**src/rtl/m_apb_mic.sv**
```systemverilog
// rtl/m_apb_mic.sv - APB completer to MIC requester bridge, one MIC packet per APB transfer.
// Define APB_MIC_RESPCHECK_EN to check response headers and report failures on PSLVERR.
module m_apb_mic #(
    parameter int          APB_ADDR_BITS = 16,
    parameter logic [31:0] MIC_BASE_ADDR = 32'h8000_0000,
    parameter logic [7:0]  ROUTE         = 8'h00
) (
    input  logic                     clk,
    input  logic                     reset,
    input  logic [APB_ADDR_BITS-1:0] PADDR,
    input  logic                     PSEL,
    input  logic                     PENABLE,
    input  logic                     PWRITE,
    input  logic [31:0]              PWDATA,
    output logic [31:0]              PRDATA,
    output logic                     PREADY,
    output logic                     PSLVERR,
    output logic                     O_TVALID,
    input  logic                     O_TREADY,
    output logic [63:0]              O_TDATA,
    output logic                     O_TLAST,
    input  logic                     I_TVALID,
    output logic                     I_TREADY,
    input  logic [63:0]              I_TDATA,
    input  logic                     I_TLAST
);

    localparam logic [2:0] S_IDLE  = 3'd0;
    localparam logic [2:0] S_WHDR  = 3'd1;
    localparam logic [2:0] S_WDATA = 3'd2;
    localparam logic [2:0] S_RHDR  = 3'd3;
    localparam logic [2:0] S_RESP  = 3'd4;
    localparam logic [2:0] S_DONE  = 3'd5;

    // Word address only; the byte offset bits have no meaning on a 32-bit single-word bus.
    logic unused_paddr;
    assign unused_paddr = ^PADDR[1:0];

    function automatic logic [63:0] mk_header(input logic [APB_ADDR_BITS-1:2] a, input logic wr);
        mk_header = {a[2] ? 8'hF0 : 8'h0F, ROUTE, 8'h00, 6'b0, 1'b0, wr,
                     MIC_BASE_ADDR[31:APB_ADDR_BITS], a[APB_ADDR_BITS-1:3], 3'b000};
    endfunction

    logic [2:0]  state_q, state_d;
    logic        hi_q, hi_d;
    logic        wr_q, wr_d;
    logic [31:0] wdata_q, wdata_d;
    logic [63:0] odata_q, odata_d;
    logic [31:0] prdata_q, prdata_d;
    // Response beat index, saturating: 0 header, 1 first data beat, 2 anything after.
    logic [1:0]  beat_q, beat_d;
`ifdef APB_MIC_RESPCHECK_EN
    logic        err_q, err_d;
`endif

    always_comb begin
        state_d  = state_q;
        hi_d     = hi_q;
        wr_d     = wr_q;
        wdata_d  = wdata_q;
        odata_d  = odata_q;
        prdata_d = prdata_q;
        beat_d   = beat_q;
`ifdef APB_MIC_RESPCHECK_EN
        err_d    = err_q;
`endif
        case (state_q)
            S_IDLE: begin
                if (PSEL && !PENABLE) begin
                    hi_d     = PADDR[2];
                    wr_d     = PWRITE;
                    wdata_d  = PWDATA;
                    odata_d  = mk_header(PADDR[APB_ADDR_BITS-1:2], PWRITE);
                    prdata_d = 32'h0;
                    beat_d   = 2'd0;
`ifdef APB_MIC_RESPCHECK_EN
                    err_d    = 1'b0;
`endif
                    state_d  = PWRITE ? S_WHDR : S_RHDR;
                end
            end
            S_WHDR: begin
                if (O_TREADY) begin
                    odata_d = hi_q ? {wdata_q, 32'h0} : {32'h0, wdata_q};
                    state_d = S_WDATA;
                end
            end
            S_WDATA, S_RHDR: begin
                if (O_TREADY) state_d = S_RESP;
            end
            S_RESP: begin
                if (I_TVALID) begin
`ifdef APB_MIC_RESPCHECK_EN
                    if (beat_q == 2'd0 && (!I_TDATA[33] || I_TDATA[32] != wr_q)) err_d = 1'b1;
`endif
                    if (beat_q == 2'd1 && !wr_q)
                        prdata_d = hi_q ? I_TDATA[63:32] : I_TDATA[31:0];
                    if (beat_q != 2'd2) beat_d = beat_q + 2'd1;
                    if (I_TLAST) state_d = S_DONE;
                end
            end
            S_DONE: begin
`ifdef APB_MIC_RESPCHECK_EN
                err_d   = 1'b0;
`endif
                state_d = S_IDLE;
            end
            default: state_d = S_IDLE;
        endcase
    end

    always_ff @(posedge clk) begin
        if (reset) begin
            state_q  <= S_IDLE;
            hi_q     <= 1'b0;
            wr_q     <= 1'b0;
            wdata_q  <= 32'h0;
            odata_q  <= 64'h0;
            prdata_q <= 32'h0;
            beat_q   <= 2'd0;
`ifdef APB_MIC_RESPCHECK_EN
            err_q    <= 1'b0;
`endif
        end else begin
            state_q  <= state_d;
            hi_q     <= hi_d;
            wr_q     <= wr_d;
            wdata_q  <= wdata_d;
            odata_q  <= odata_d;
            prdata_q <= prdata_d;
            beat_q   <= beat_d;
`ifdef APB_MIC_RESPCHECK_EN
            err_q    <= err_d;
`endif
        end
    end

    assign O_TVALID = (state_q == S_WHDR) || (state_q == S_WDATA) || (state_q == S_RHDR);
    assign O_TLAST  = (state_q == S_WDATA) || (state_q == S_RHDR);
    assign O_TDATA  = odata_q;
    assign I_TREADY = (state_q == S_RESP);
    assign PREADY   = (state_q == S_DONE);
`ifdef APB_MIC_RESPCHECK_EN
    assign PSLVERR  = (state_q == S_DONE) && err_q;
    assign PRDATA   = ((state_q == S_DONE) && err_q) ? 32'h0 : prdata_q;
`else
    assign PSLVERR  = 1'b0;
    assign PRDATA   = prdata_q;
`endif

endmodule
```
**config.mk**
```make
export PLATFORM = ihp-sg13g2
export DESIGN_NAME = m_apb_mic
export DESIGN_NICKNAME = d
export VERILOG_FILES = /design/src/rtl/m_apb_mic.sv
export SDC_FILE = /design/constraint.sdc
export NUM_CORES = 1
export LEC_CHECK = 0
export CAP_MARGIN = 10
export CORE_MARGIN = 24
export CORE_UTILIZATION = 65
export CTS_CLUSTER_DIAMETER = 60
export DETAILED_ROUTE_END_ITERATION = 16
export DONT_BUFFER_PORTS = 1
export GPL_TIMING_DRIVEN = 0
export PLACE_DENSITY = 0.91
export SLEW_MARGIN = 25
export SYNTH_ARGS = -nofsm -noshare
export SYNTH_HDL_FRONTEND = slang
export SYNTH_SLANG_ARGS = --single-unit
export TNS_END_PERCENT = 10
```
**constraint.sdc**
```tcl
create_clock -name clk -period 2.6 [get_ports clk]
set_clock_uncertainty 0.05 [all_clocks]
set_input_delay 0.39 -clock clk [delete_from_list [all_inputs] [get_ports clk]]
set_output_delay 0.39 -clock clk [all_outputs]
set_load 0.02 [all_outputs]
```
## Yosys cells after proc, flatten, opt, wreduce, memory -nomap -nowiden

Cells that the tools add are included.

| storage, ports and cells | value |
|---|---|
| flip-flop bits (word level) | 135 |
| output and inout port bits | 101 |
| word-level logic and storage cells | 59 |
| bits of input ports | 120 |

| operators by class | value |
|---|---|
| reduce and logical (&&, ||, !) cells | 16 |
| eq/ne operators | 14 |
| multiplexer cells | 21 |
| add/subtract/negate cells | 1 |

Operators with widths:

| cell | count |
|---|---|
| $mux 64 | 3 |
| $mux 32 | 4 |
| $pmux 64 s2 | 1 |
| $pmux 32 s2 | 1 |
| $mux 3 | 5 |
| $pmux 3 s4 | 1 |
| $ne 2x2->1 const B | 5 |
| $mux 2 | 4 |
| $mux 8 | 1 |
| $reduce_and 4->1 | 2 |
| $eq 3x2->1 const B | 2 |
| $eq 3x3->1 const B | 2 |
| $ne 2x1->1 const B | 3 |
| $reduce_and 5->1 | 1 |
| $pmux 2 s2 | 1 |
| $reduce_bool 2->1 | 2 |
| $eq 3x1->1 const B | 1 |
| $logic_not 3->1 | 1 |
| $logic_or 1x1->1 | 3 |
| $reduce_and 3->1 | 1 |
| $add 2x1->2 const B | 1 |
| $eq 2x1->1 const B | 1 |
| $logic_and 1x1->1 | 2 |
| $logic_not 1->1 | 2 |
| other kinds (2) | 2 |

## Longest topological paths before layout

Gate-level depths: netlist of the first run.

| depth | value |
|---|---|
| depth in word-level cells | 5 |
| depth in mapped cells | 8 |

## Least setup slack after synthesis of the first run

Ideal clock, no wire load.

| timing path | value |
|---|---|
| kind | input port to flip-flop |
| start point | input PENABLE |
| end point | register prdata_q[10], in the netlist PRDATA[10] |
| cell stages on the path | 6 |
| library setup time | 0.118 ns |
| data arrival time | 1.063 ns |
| path slack | 1.369 ns |
| path through | nand2b_2 > o21ai_1 > nand3_1 > buf_4 > buf_8 > mux2_1 |

| on the way | value |
|---|---|
| cells in the longest elaborated chain, start to end | 4 |

RTL lines:

| what | RTL line | RTL |
|---|---|---|
| start: declaration | 12 | `input logic PENABLE,` |
| $logic_not 1->1 | 69 | `if (PSEL && !PENABLE) begin` |
| $logic_and 1x1->1 | 69 |  |
| $ne 2x2->1 (no line) | n/a |  |
| $reduce_and 4->1 (no line) | n/a |  |
| end signal: assignment | 130 | `prdata_q <= prdata_d;` |
| end: declaration | 49 | `logic [31:0] prdata_q, prdata_d;` |

Every way passes these cells.
A chain may end at the register's enable or synchronous reset.

## Final worst setup path of the first run

| timing path | value |
|---|---|
| start point | register state_q[1] |
| end point | register wdata_q[4] |

| on the way | value |
|---|---|
| cells in the longest elaborated chain, start to end | 2 |

RTL lines:

| what | RTL line | RTL |
|---|---|---|
| start: declaration | 44 | `logic [2:0] state_q, state_d;` |
| start signal: assignment | 125 | `state_q <= state_d;` |
| $logic_not 3->1 | 67 | `case (state_q)` |
| $reduce_and 2->1 (no line) | n/a |  |
| end signal: assignment | 128 | `wdata_q <= wdata_d;` |
| end: declaration | 47 | `logic [31:0] wdata_q, wdata_d;` |

Every way passes these cells.

==> results of run 1 <==
[registers in the layout (all words and copies together), names as in the netlist]
name / count
O_TDATA: 64
PRDATA: 32
beat_q: 2
hi_q: 1
state_q: 3
wdata_q: 32
wr_q: 1
[worst max-delay path: stages, from the launching register on]
cell and delay (ps):
dfrbpq_1 170, buf_4 90, or2_1 100, buf_4 70, buf_1 140, nor3_1 150, buf_4 140, buf_1 260
buf_8 150, buf_1 190, nand2_1 120, a21oi_1 110
[how the worst min path moves through the flow]
| stage | from | to | slack [ps] | depth (start not counted) |
|---|---|---|---|---|
| after floorplan | wr_q | wr_q | 230 | 2 |
| after global placement | wr_q | wr_q | 240 | 2 |
| after CTS | PWDATA[24] | wdata_q[24] | 70 | 2 |
| after global routing | PWDATA[22] | wdata_q[22] | 60 | 2 |
| after detailed placement | wr_q | wr_q | 250 | 2 |
| final | PWDATA[10] | wdata_q[10] | 90 | 2 |
[cell families after synthesis]
group | after synthesis | share of synthesized area (%)
AO/OA/AOI/OAI | 156 | 11.52
other | 2 | 0.1134
AND/OR/NAND/NOR | 333 | 24.05
flip-flops | 135 | 51.65
buffers and inverters | 106 | 7.992
multiplexers | 33 | 4.676
[area by class of cell]
class / instances / area, um2
sequential: 135 / 6613
multi-input combinational: 522 / 5153
fill: 666 / 3239
clock buffer: 49 / 1504
tie: 136 / 987.0
buffer: 79 / 874.5
timing repair buffer: 71 / 515.3
inverter: 27 / 148.8
clock inverter: 7 / 38.10
[layer usage]
layer / wire length, um / up-vias
Metal1: - / 3157
Metal2: 17040 / 3005
Metal3: 14420 / 369
Metal4: 2237 / 15
Metal5: 157 / -
[cells in the final DEF (no fill, tap or decap)]
| master | count |
|---|---|
| a21oi_1 | 96 |
| inv_2 | 1 |
| tiehi | 135 |
| dfrbpq_1 | 135 |
| buf_2 | 25 |
| nand2_1 | 79 |
| a21o_1 | 1 |
| buf_16 | 16 |
| nor2b_1 | 34 |
| nand3b_1 | 1 |
| or2_1 | 2 |
| o21ai_1 | 48 |
| nand2_2 | 1 |
| and2_1 | 33 |
| nor4_1 | 15 |
| buf_8 | 46 |
| nand2b_1 | 43 |
| inv_1 | 33 |
| a22oi_1 | 1 |
| nor2_2 | 3 |
| tielo | 1 |
| nor2_1 | 8 |
| mux2_1 | 33 |
| nand3_1 | 2 |
| a221oi_1 | 10 |
| nand2b_2 | 2 |
| nor3_2 | 1 |
| nor3_1 | 50 |
| and4_1 | 14 |
| and3_1 | 1 |
| nand4_1 | 44 |
| buf_1 | 106 |
| buf_4 | 6 |
[power breakdown]
part	switching [mW]	internal, mW
clock	0.781	1.83
sequential	0.0625	2.91
combinational	0.285	0.180
[cells in the mapped netlist, types with 3 or more instances]
master,n
buf_2,25
nand2_1,79
mux2_1,33
a21oi_1,96
nand4_1,44
nor4_1,15
a221oi_1,10
and4_1,14
nor2b_1,34
nand2b_1,43
and2_1,33
buf_4,6
o21ai_1,48
dfrbpq_1,135
buf_1,35
inv_1,26
nor3_1,50
nor2_1,8
buf_8,13
nor2_2,3
[per-stage QoR]
stage	cell area, um2	instances
5_1_grt	15830	1026
6_report	15830	1026
3_3_place_gp	13780	899
3_5_place_dp	14280	969
2_1_floorplan	13780	899
4_1_cts	15830	1025
==> impl_results.md, run 1 <==
* Primary FF master, synth: dfrbpq_1
* Number of vias per cell at 6.380
* Violated checks: max-fanout violations
* Largest net degree at the start of global routing at 17
* First-pass GRT wire length at 49640 um
* Post-route minimum period at 1895 ps
* Initial Utilization at 67.13%
* Core area at 19070 um2
* Critical Path End: wdata_q[4]
* Final GP Congestion at 0.5552
* Initial antenna violation count at 0
* Unrepaired setup endpoints after global routing: no
* Power Total at 6.047 mW
* Fin. Hold Viols at 0
* Setup violators final at 0
* R2R depth at 11
* Pleak at 327.5 nW
* Routed via count at 6546
* Critical path capture point type: flip-flop
* Clock sinks at 135
* Pwr per Cell Area at 381.9 nW/um2
* RR Startpoint: state_q[1]
* Post-Route Setup TNS at 0 ps
* Vias in the first global route at 6507
* Die area at 35480 um2
* Layout Nets at 1141
* Post-Syn Area at 12800 um2
* Drc violations at 0
* Synth unique cells at 32
* GR Util Metal4 at 0.6949%
* Worst-skew pair later-pin latency at 360 ps
* CTS tree: done
* CP Data Arrival Time at 2060 ps
* Synth warnings at 1
* Global route total overflow at 0
* FF-to-FF End: wdata_q[4]
* Tcrit/Tclk final at 72.88%
* Fin worst setup slack at 705.0 ps
* Grt Metal3 use at 19.21%
* Worst hold slack at 86.27 ps
* Setup Crit Path Kind: reg2reg
* Max-cap violations at 0
* Area leader, netlist: dfrbpq_1
* # diodes at 0
* Pins over their fanout limit at 1
* Tapcell Cnt at 0
* Die Y at 188.4 um
* H-tree Lvls at 5
* Dpl ws at 756.9 ps
* Cts hold-fix bufs at 0
* Rows at 36
* Slew Viols, Final at 0
* Mapped Cells at 765
* First-pass iteration count of the detailed router at 5
* DP HPWL at 26550 um
* Synthesized area per cell at 16.74 um2
* Status: finished with violations
* Util after Layout at 83.02%
* Worst EP required at 2760 ps
* DRT Wirelength at 33860 um
* Initial DRC Count at 556
* Total GRT Usage at 12.42%
* Least-Margin Pin Slew at 317.1 ps
* Startpoint Class: flip-flop
* Final antenna-violating net count at 0
* Clock slew at reported path FFs at 30 ps
* Area Growth Syn to Fin at 23.66%
* Crit. Startpoint: state_q[1]
* Top-area cell type share of the netlist area at 51.65%
* I/O Pins at 221
* Max Fanout on Critical Path at 8
* Dominant cells by area after synthesis: dfrbpq_1 (52%), a21oi_1 (6.8%), mux2_1 (4.7%)
* Peak VDD IR at 10.52 mV
* Fmax at 527.7 MHz
* Metal2 GRT Util at 31.21%
* Gates resized, CTS repair at 0
* Port buffer count at 0
* Clock buffer depth at 3
* Gr busiest metal: Metal2
* #FFs+latches synth at 135
* Relative slew slack at 87.35%
* DR WL/cell at 33.00 um
* Clk root buf: buf_8
* Reg2Reg Setup Slack at 710 ps
* Min-Delay Path Class: in2reg
* Die width at 188.4 um
* Sequential area share after synthesis at 51.65%
* Post-CTS setup buffers at 0
* CTS Buf Count at 49
* Fraction of layout cells with a size suffix above 1 at 9.844%
No activity file was read; power rests on OpenSTA's default activity.
==> run 2: changes to the inputs <==
--- a/config.mk
+++ b/config.mk
@@ -7,12 +7,12 @@
 export LEC_CHECK = 0
 export CAP_MARGIN = 10
 export CORE_MARGIN = 24
-export CORE_UTILIZATION = 65
+export CORE_UTILIZATION = 62
 export CTS_CLUSTER_DIAMETER = 60
 export DETAILED_ROUTE_END_ITERATION = 16
 export DONT_BUFFER_PORTS = 1
 export GPL_TIMING_DRIVEN = 0
-export PLACE_DENSITY = 0.91
+export PLACE_DENSITY = 0.87
 export SLEW_MARGIN = 25
 export SYNTH_ARGS = -nofsm -noshare
 export SYNTH_HDL_FRONTEND = slang
==> constraint.sdc (replaced) <==
create_clock -name clk -period 1.8 [get_ports clk]
set_clock_uncertainty 0.05 [all_clocks]
set_input_delay 0.27 -clock clk [delete_from_list [all_inputs] [get_ports clk]]
set_output_delay 0.27 -clock clk [all_outputs]
set_load 0.02 [all_outputs]
==> impl_results.md, run 2 (synthesized netlist as in run 1, its figures left out) <==
* Least-Margin Pin Slew at 312.1 ps (-5.014 ps)
* Die Y at 191.7 um (+1.8%)
* Clock slew at reported path FFs at 30 ps (about the same)
* Pins over their fanout limit at 1 (unchanged)
* Non-filler instance count after layout at 1060 (+3.3%)
* Relative slew slack at 87.55% (+0.20 points)
* Worst path max stage delay at 180 ps (-80 ps)
* Worst-skew pair later-pin latency at 370 ps (about the same)
* Most frequent cells in the layout: dfrbpq_1 (135), tiehi (135), buf_1 (101)
* Fmax at 585.5 MHz (+11%)
* Power Total at 8.810 mW (+46%)
* Clk root buf: buf_8
* Fraction of layout cells with a size suffix above 1 at 10.09% (+0.25 points)
* Post-CTS setup buffers at 0 (unchanged)
* Critical path capture point type: flip-flop
* Clock buffer depth at 3 (unchanged)
* Largest net degree at the start of global routing at 17 (unchanged)
* Post-route minimum period at 1708 ps (-186.9 ps)
* Tcrit/Tclk final at 94.89% (+22 points)
* Number of flip-flops in the largest register at 64 (unchanged)
* Metal3 WL post-DR at 15110 um (+4.7%)
* Final antenna-violating net count at 0 (unchanged)
* Drc violations at 0 (unchanged)
* Dpl ws at 34.23 ps (-722.7 ps)
* First-pass GRT wire length at 51150 um (+3.0%)
* DRT Wirelength at 35420 um (+4.6%)
* Max Fanout on Critical Path at 8 (unchanged)
* Startpoint Class: flip-flop
* Die width at 191.7 um (+1.8%)
* Violated checks: max-fanout violations
* Initial antenna violation count at 0 (unchanged)
* DR WL/cell at 33.41 um (+1.2%)
* Rows at 37 (+2.8%)
* Min-Delay Path Class: in2reg
* Initial DRC Count at 536 (-3.6%)
* Pwr per Cell Area at 536.9 nW/um2 (+41%)
* Port buffer count at 0 (unchanged)
* DP HPWL at 27010 um (+1.8%)
* Die area at 36750 um2 (+3.6%)
* Global route total overflow at 0 (unchanged)
* Max-cap violations at 0 (unchanged)
* Initial Utilization at 63.79% (-3.3 points)
* Cells after DPL at 970 (+0.10%)
* Clock sinks at 135 (unchanged)
* H-tree Lvls at 5 (unchanged)
* Total GRT Usage at 12.61% (+0.19 points)
* Worst EP required at 1960 ps (-800 ps)
* CP Data Arrival Time at 1870 ps (-190 ps)
* Final GP Congestion at 0.5633 (+1.5%)
* Slew Viols, Final at 0 (unchanged)
* Setup violators final at 0 (unchanged)
* Routed via count at 6647 (+1.5%)
* Wire length on Metal4 at 2365 um (+5.7%)
* Area Growth Syn to Fin at 28.16%
* Worst path cell trace: buf_8, buf_1, nand2b_2, nor4_2, buf_2, buf_2, buf_8, buf_1, nand4_1, o21ai_1
* Core area at 20070 um2 (+5.2%)
* Worst Path Buf+Inv at 6 (-1)
* Util after Layout at 81.75% (-1.3 points)
* Number of vias per cell at 6.271 (-1.7%)
* First-pass iteration count of the detailed router at 5 (unchanged)
* Post-Route Setup TNS at 0 ps (unchanged)
* Fin worst setup slack at 91.96 ps (-613.1 ps)
* Pleak at 361.4 nW (+10%)
* # diodes at 0 (unchanged)
* I/O Pins at 221 (unchanged)
* Status: finished with violations
* Critical path's slowest cell: dfrbpq_1
* Peak VDD IR at 13.00 mV (+24%)
* Routed Metal2 length at 17910 um (+5.1%)
* Vias in the first global route at 6496 (-0.17%)
* Unrepaired setup endpoints after global routing: no
* Family with the most delay on the worst path: buffers and inverters
* Setup Crit Path Kind: reg2reg
* Layout Nets at 1175 (+3.0%)
* CTS tree: done
* CTS Buf Count at 49 (unchanged)
* Fin. Hold Viols at 0 (unchanged)
* Tapcell Cnt at 0 (unchanged)
run 2: cell types whose count changed in the layout (fill, tap and decap cells not counted), sizes merged:
cell | previous run | this run
dlygate4sd3 | 0 | 34
run 2: worst paths after layout:
| path | from | end | slack (ps) | depth (start not counted) |
|---|---|---|---|---|
| max | state_q[0] | O_TDATA[29] | 90 | 10 |
| min reg2reg | wr_q | wr_q | 250 | 2 |
| max reg2reg | state_q[0] | O_TDATA[29] | 90 | 10 |
| min | I_TVALID | beat_q[1] | 30 | 2 |
run 2: metal layers:
metal	GRT usage [%]	vias to the layer above	share of wire (%)
Metal1	-	3214	-
Metal2	31.96	3015	51
Metal3	19.18	410	43
Metal4	0.8173	8	6.7
Metal5	0	-	0.088
run 2: final cells by class:
cell class	count	area, um2
Sequential cell	135	6613
Clock buffer	49	1504
Multi-Input combinational cell	522	5164
Timing Repair Buffer	105	1080
Inverter	27	148.8
Clock inverter	7	38.10
Fill cell	737	3663
Buffer	79	874.5
Tie cell	136	987.0
run 2: power by group:
part           switching, mW  total [mW]  internal (mW)
Clock                   1.14        3.78           2.64
Sequential            0.0925        4.30           4.20
Combinational          0.431       0.734          0.302
run 2: stage by stage:
step,instance area [um2],hold slack (ps)
6_report,16410,29.51
5_1_grt,16410,25.81
3_5_place_dp,14290,245.4
2_1_floorplan,13780,225.5
3_3_place_gp,13780,239.4
4_1_cts,16390,24.26
run 2: timing repair:
item | 4_1_cts | 5_1_grt
hold buffers | 34 | 0
resized for setup | 1 | 5
endpoints found under the hold margin | 34 | 0
setup endpoints to repair | 1 | 15
==> run 3: changes to the inputs <==
--- a/config.mk
+++ b/config.mk
@@ -7,12 +7,12 @@
 export LEC_CHECK = 0
 export CAP_MARGIN = 10
 export CORE_MARGIN = 24
-export CORE_UTILIZATION = 62
+export CORE_UTILIZATION = 61
 export CTS_CLUSTER_DIAMETER = 60
 export DETAILED_ROUTE_END_ITERATION = 16
 export DONT_BUFFER_PORTS = 1
 export GPL_TIMING_DRIVEN = 0
-export PLACE_DENSITY = 0.87
+export PLACE_DENSITY = 0.86
 export SLEW_MARGIN = 25
 export SYNTH_ARGS = -nofsm -noshare
 export SYNTH_HDL_FRONTEND = slang
==> impl_results.md, run 3 (synthesized netlist as in run 1, its figures left out) <==
* Footprint of the multi-input gates at 5164 um2 (unchanged)
* CTS Buf Count at 49 (unchanged)
* DRT Wirelength at 34730 um (-1.9%)
* Clock slew at reported path FFs at 30 ps (about the same)
* Die area at 37200 um2 (+1.2%)
* Tapcell Cnt at 0 (unchanged)
* CP Data Arrival Time at 1860 ps (about the same)
* Pins over their fanout limit at 1 (unchanged)
* CTS tree: done
* Setup Crit Path Kind: reg2reg
* Fin. Hold Viols at 0 (unchanged)
* I/O Pins at 221 (unchanged)
* Drc violations at 0 (unchanged)
* Layout Nets at 1175 (unchanged)
* Die Y at 192.9 um (+0.61%)
* Worst-skew pair later-pin latency at 370 ps (about the same)
* Clock buffer depth at 3 (unchanged)
* Setup violators final at 0 (unchanged)
* Routed via count at 6592 (-0.83%)
* Post-route minimum period at 1710 ps (+1.871 ps)
* Post-Route Setup TNS at 0 ps (unchanged)
* Port buffer count at 0 (unchanged)
* Core area at 20210 um2 (+0.67%)
* Number of vias per cell at 6.219 (-0.83%)
* Area Growth Syn to Fin at 28.16% (unchanged)
* H-tree Lvls at 5 (unchanged)
* Least-Margin Pin Slew at 330.1 ps (+18.02 ps)
* Initial DRC Count at 599 (+12%)
* Min-Delay Path Class: in2reg
* Slew Viols, Final at 0 (unchanged)
* DP HPWL at 26700 um (-1.2%)
* Worst EP required at 1950 ps (about the same)
* First-pass GRT wire length at 50880 um (-0.52%)
* DR WL/cell at 32.77 um (-1.9%)
* Clock sinks at 135 (unchanged)
* Violated checks: max-fanout violations
* Final GP Congestion at 0.5493 (-2.5%)
* Rows at 37 (unchanged)
* Largest net degree at the start of global routing at 17 (unchanged)
* Register area at 6613 um2 (unchanged)
* Status: finished with violations
* Post-route cell area at 16410 um2 (unchanged)
* Number of flip-flops in the largest register at 64 (unchanged)
* Fraction of layout cells with a size suffix above 1 at 10.09% (unchanged)
* Cells after DPL at 970 (unchanged)
* Max-cap violations at 0 (unchanged)
* Startpoint Class: flip-flop
* Global route total overflow at 0 (unchanged)
* Initial Utilization at 63.37% (-0.42 points)
* Tcrit/Tclk final at 94.99% (+0.10 points)
* Initial antenna violation count at 0 (unchanged)
* Relative slew slack at 86.83% (-0.72 points)
* Vias in the first global route at 6531 (+0.54%)
* Critical path capture point type: flip-flop
* Fmax at 584.8 MHz (-0.11%)
* # diodes at 0 (unchanged)
* Total GRT Usage at 12.42% (-0.19 points)
* Max Fanout on Critical Path at 8 (unchanged)
* Peak VDD IR at 6.079 mV (-53%)
* First-pass iteration count of the detailed router at 5 (unchanged)
* Most frequent cells in the layout: dfrbpq_1 (135), tiehi (135), buf_1 (101)
* Die width at 192.9 um (+0.61%)
* Clk root buf: buf_8
* Power Total at 8.779 mW (-0.35%)
* Pleak at 365.7 nW (+1.2%)
* FILL cells at 763 (+3.5%)
* Pwr per Cell Area at 535.0 nW/um2 (-0.35%)
* Placed cell area at 14290 um2 (unchanged)
* Non-filler instance count after layout at 1060 (unchanged)
* Final antenna-violating net count at 0 (unchanged)
## run 3: cell counts in the layout (fill, tap and decap cells not counted)
No cell type changed its count.
## run 3: final cells by class
class	count	share of cell area (%)
flip-flops and latches	135	40.30
multi-input cells	522	31.47
clock buffers	49	9.166
repair buffers	105	6.579
tie cells	136	6.015
plain buffers	79	5.330
inverters	27	0.9067
clock inverters	7	0.2322
## run 3: power by group
| group | switching (mW) | internal, mW |
|---|---|---|
| clock | 1.12 | 2.64 |
| sequential | 0.0927 | 4.20 |
| combinational | 0.424 | 0.302 |
## run 3: path summary, 6_finish.rpt
| kind | startpoint | to | slack, ps | cells past startpoint |
|---|---|---|---|---|
| setup / recovery | state_q[0] | O_TDATA[28] | 90 | 10 |
| hold / removal | I_TVALID | beat_q[1] | 20 | 2 |
| setup reg to reg | state_q[0] | O_TDATA[28] | 90 | 10 |
| hold reg to reg | wr_q | wr_q | 250 | 2 |
## run 3: metal layers
| metal | global-route usage [%] | vias to the layer above | routed length (um) |
|---|---|---|---|
| Metal3 | 19.41 | 334 | 15370 |
| Metal1 | - | 3224 | - |
| Metal2 | 31.28 | 3030 | 17430 |
| Metal4 | 0.3621 | 4 | 1909 |
| Metal5 | 0 | - | 18 |
## run 3: per-stage QoR
| stage | setup slack [ps] | hold WS (ps) | utilization [%] |
|---|---|---|---|
| after floorplan | 688.6 | 225.5 | - |
| after global placement | 486.6 | 240.7 | 68.18 |
| after detailed placement | 20.49 | 242.7 | 70.73 |
| after CTS | 62.74 | 11.65 | 81.12 |
| after global routing | -19.08 | 14.27 | 81.21 |
| final | 90.09 | 19.13 | 81.21 |
## run 3: repair_timing
action / in CTS / in global routing
hold buffers: 34 / 0
endpoints found under the hold margin: 34 / 0
gates resized for setup: 1 / 5
setup buffers: 0 / 0
endpoints found under the setup margin: 1 / 14
## run 3: critical path, cell delays in order (launching register included)
cell and delay [ps]:
dfrbpq_1 180, buf_8 70, buf_1 160, nand2b_2 130, nor4_2 140, buf_2 130
buf_2 130, buf_8 100, buf_1 180, nand4_1 160, o21ai_1 120
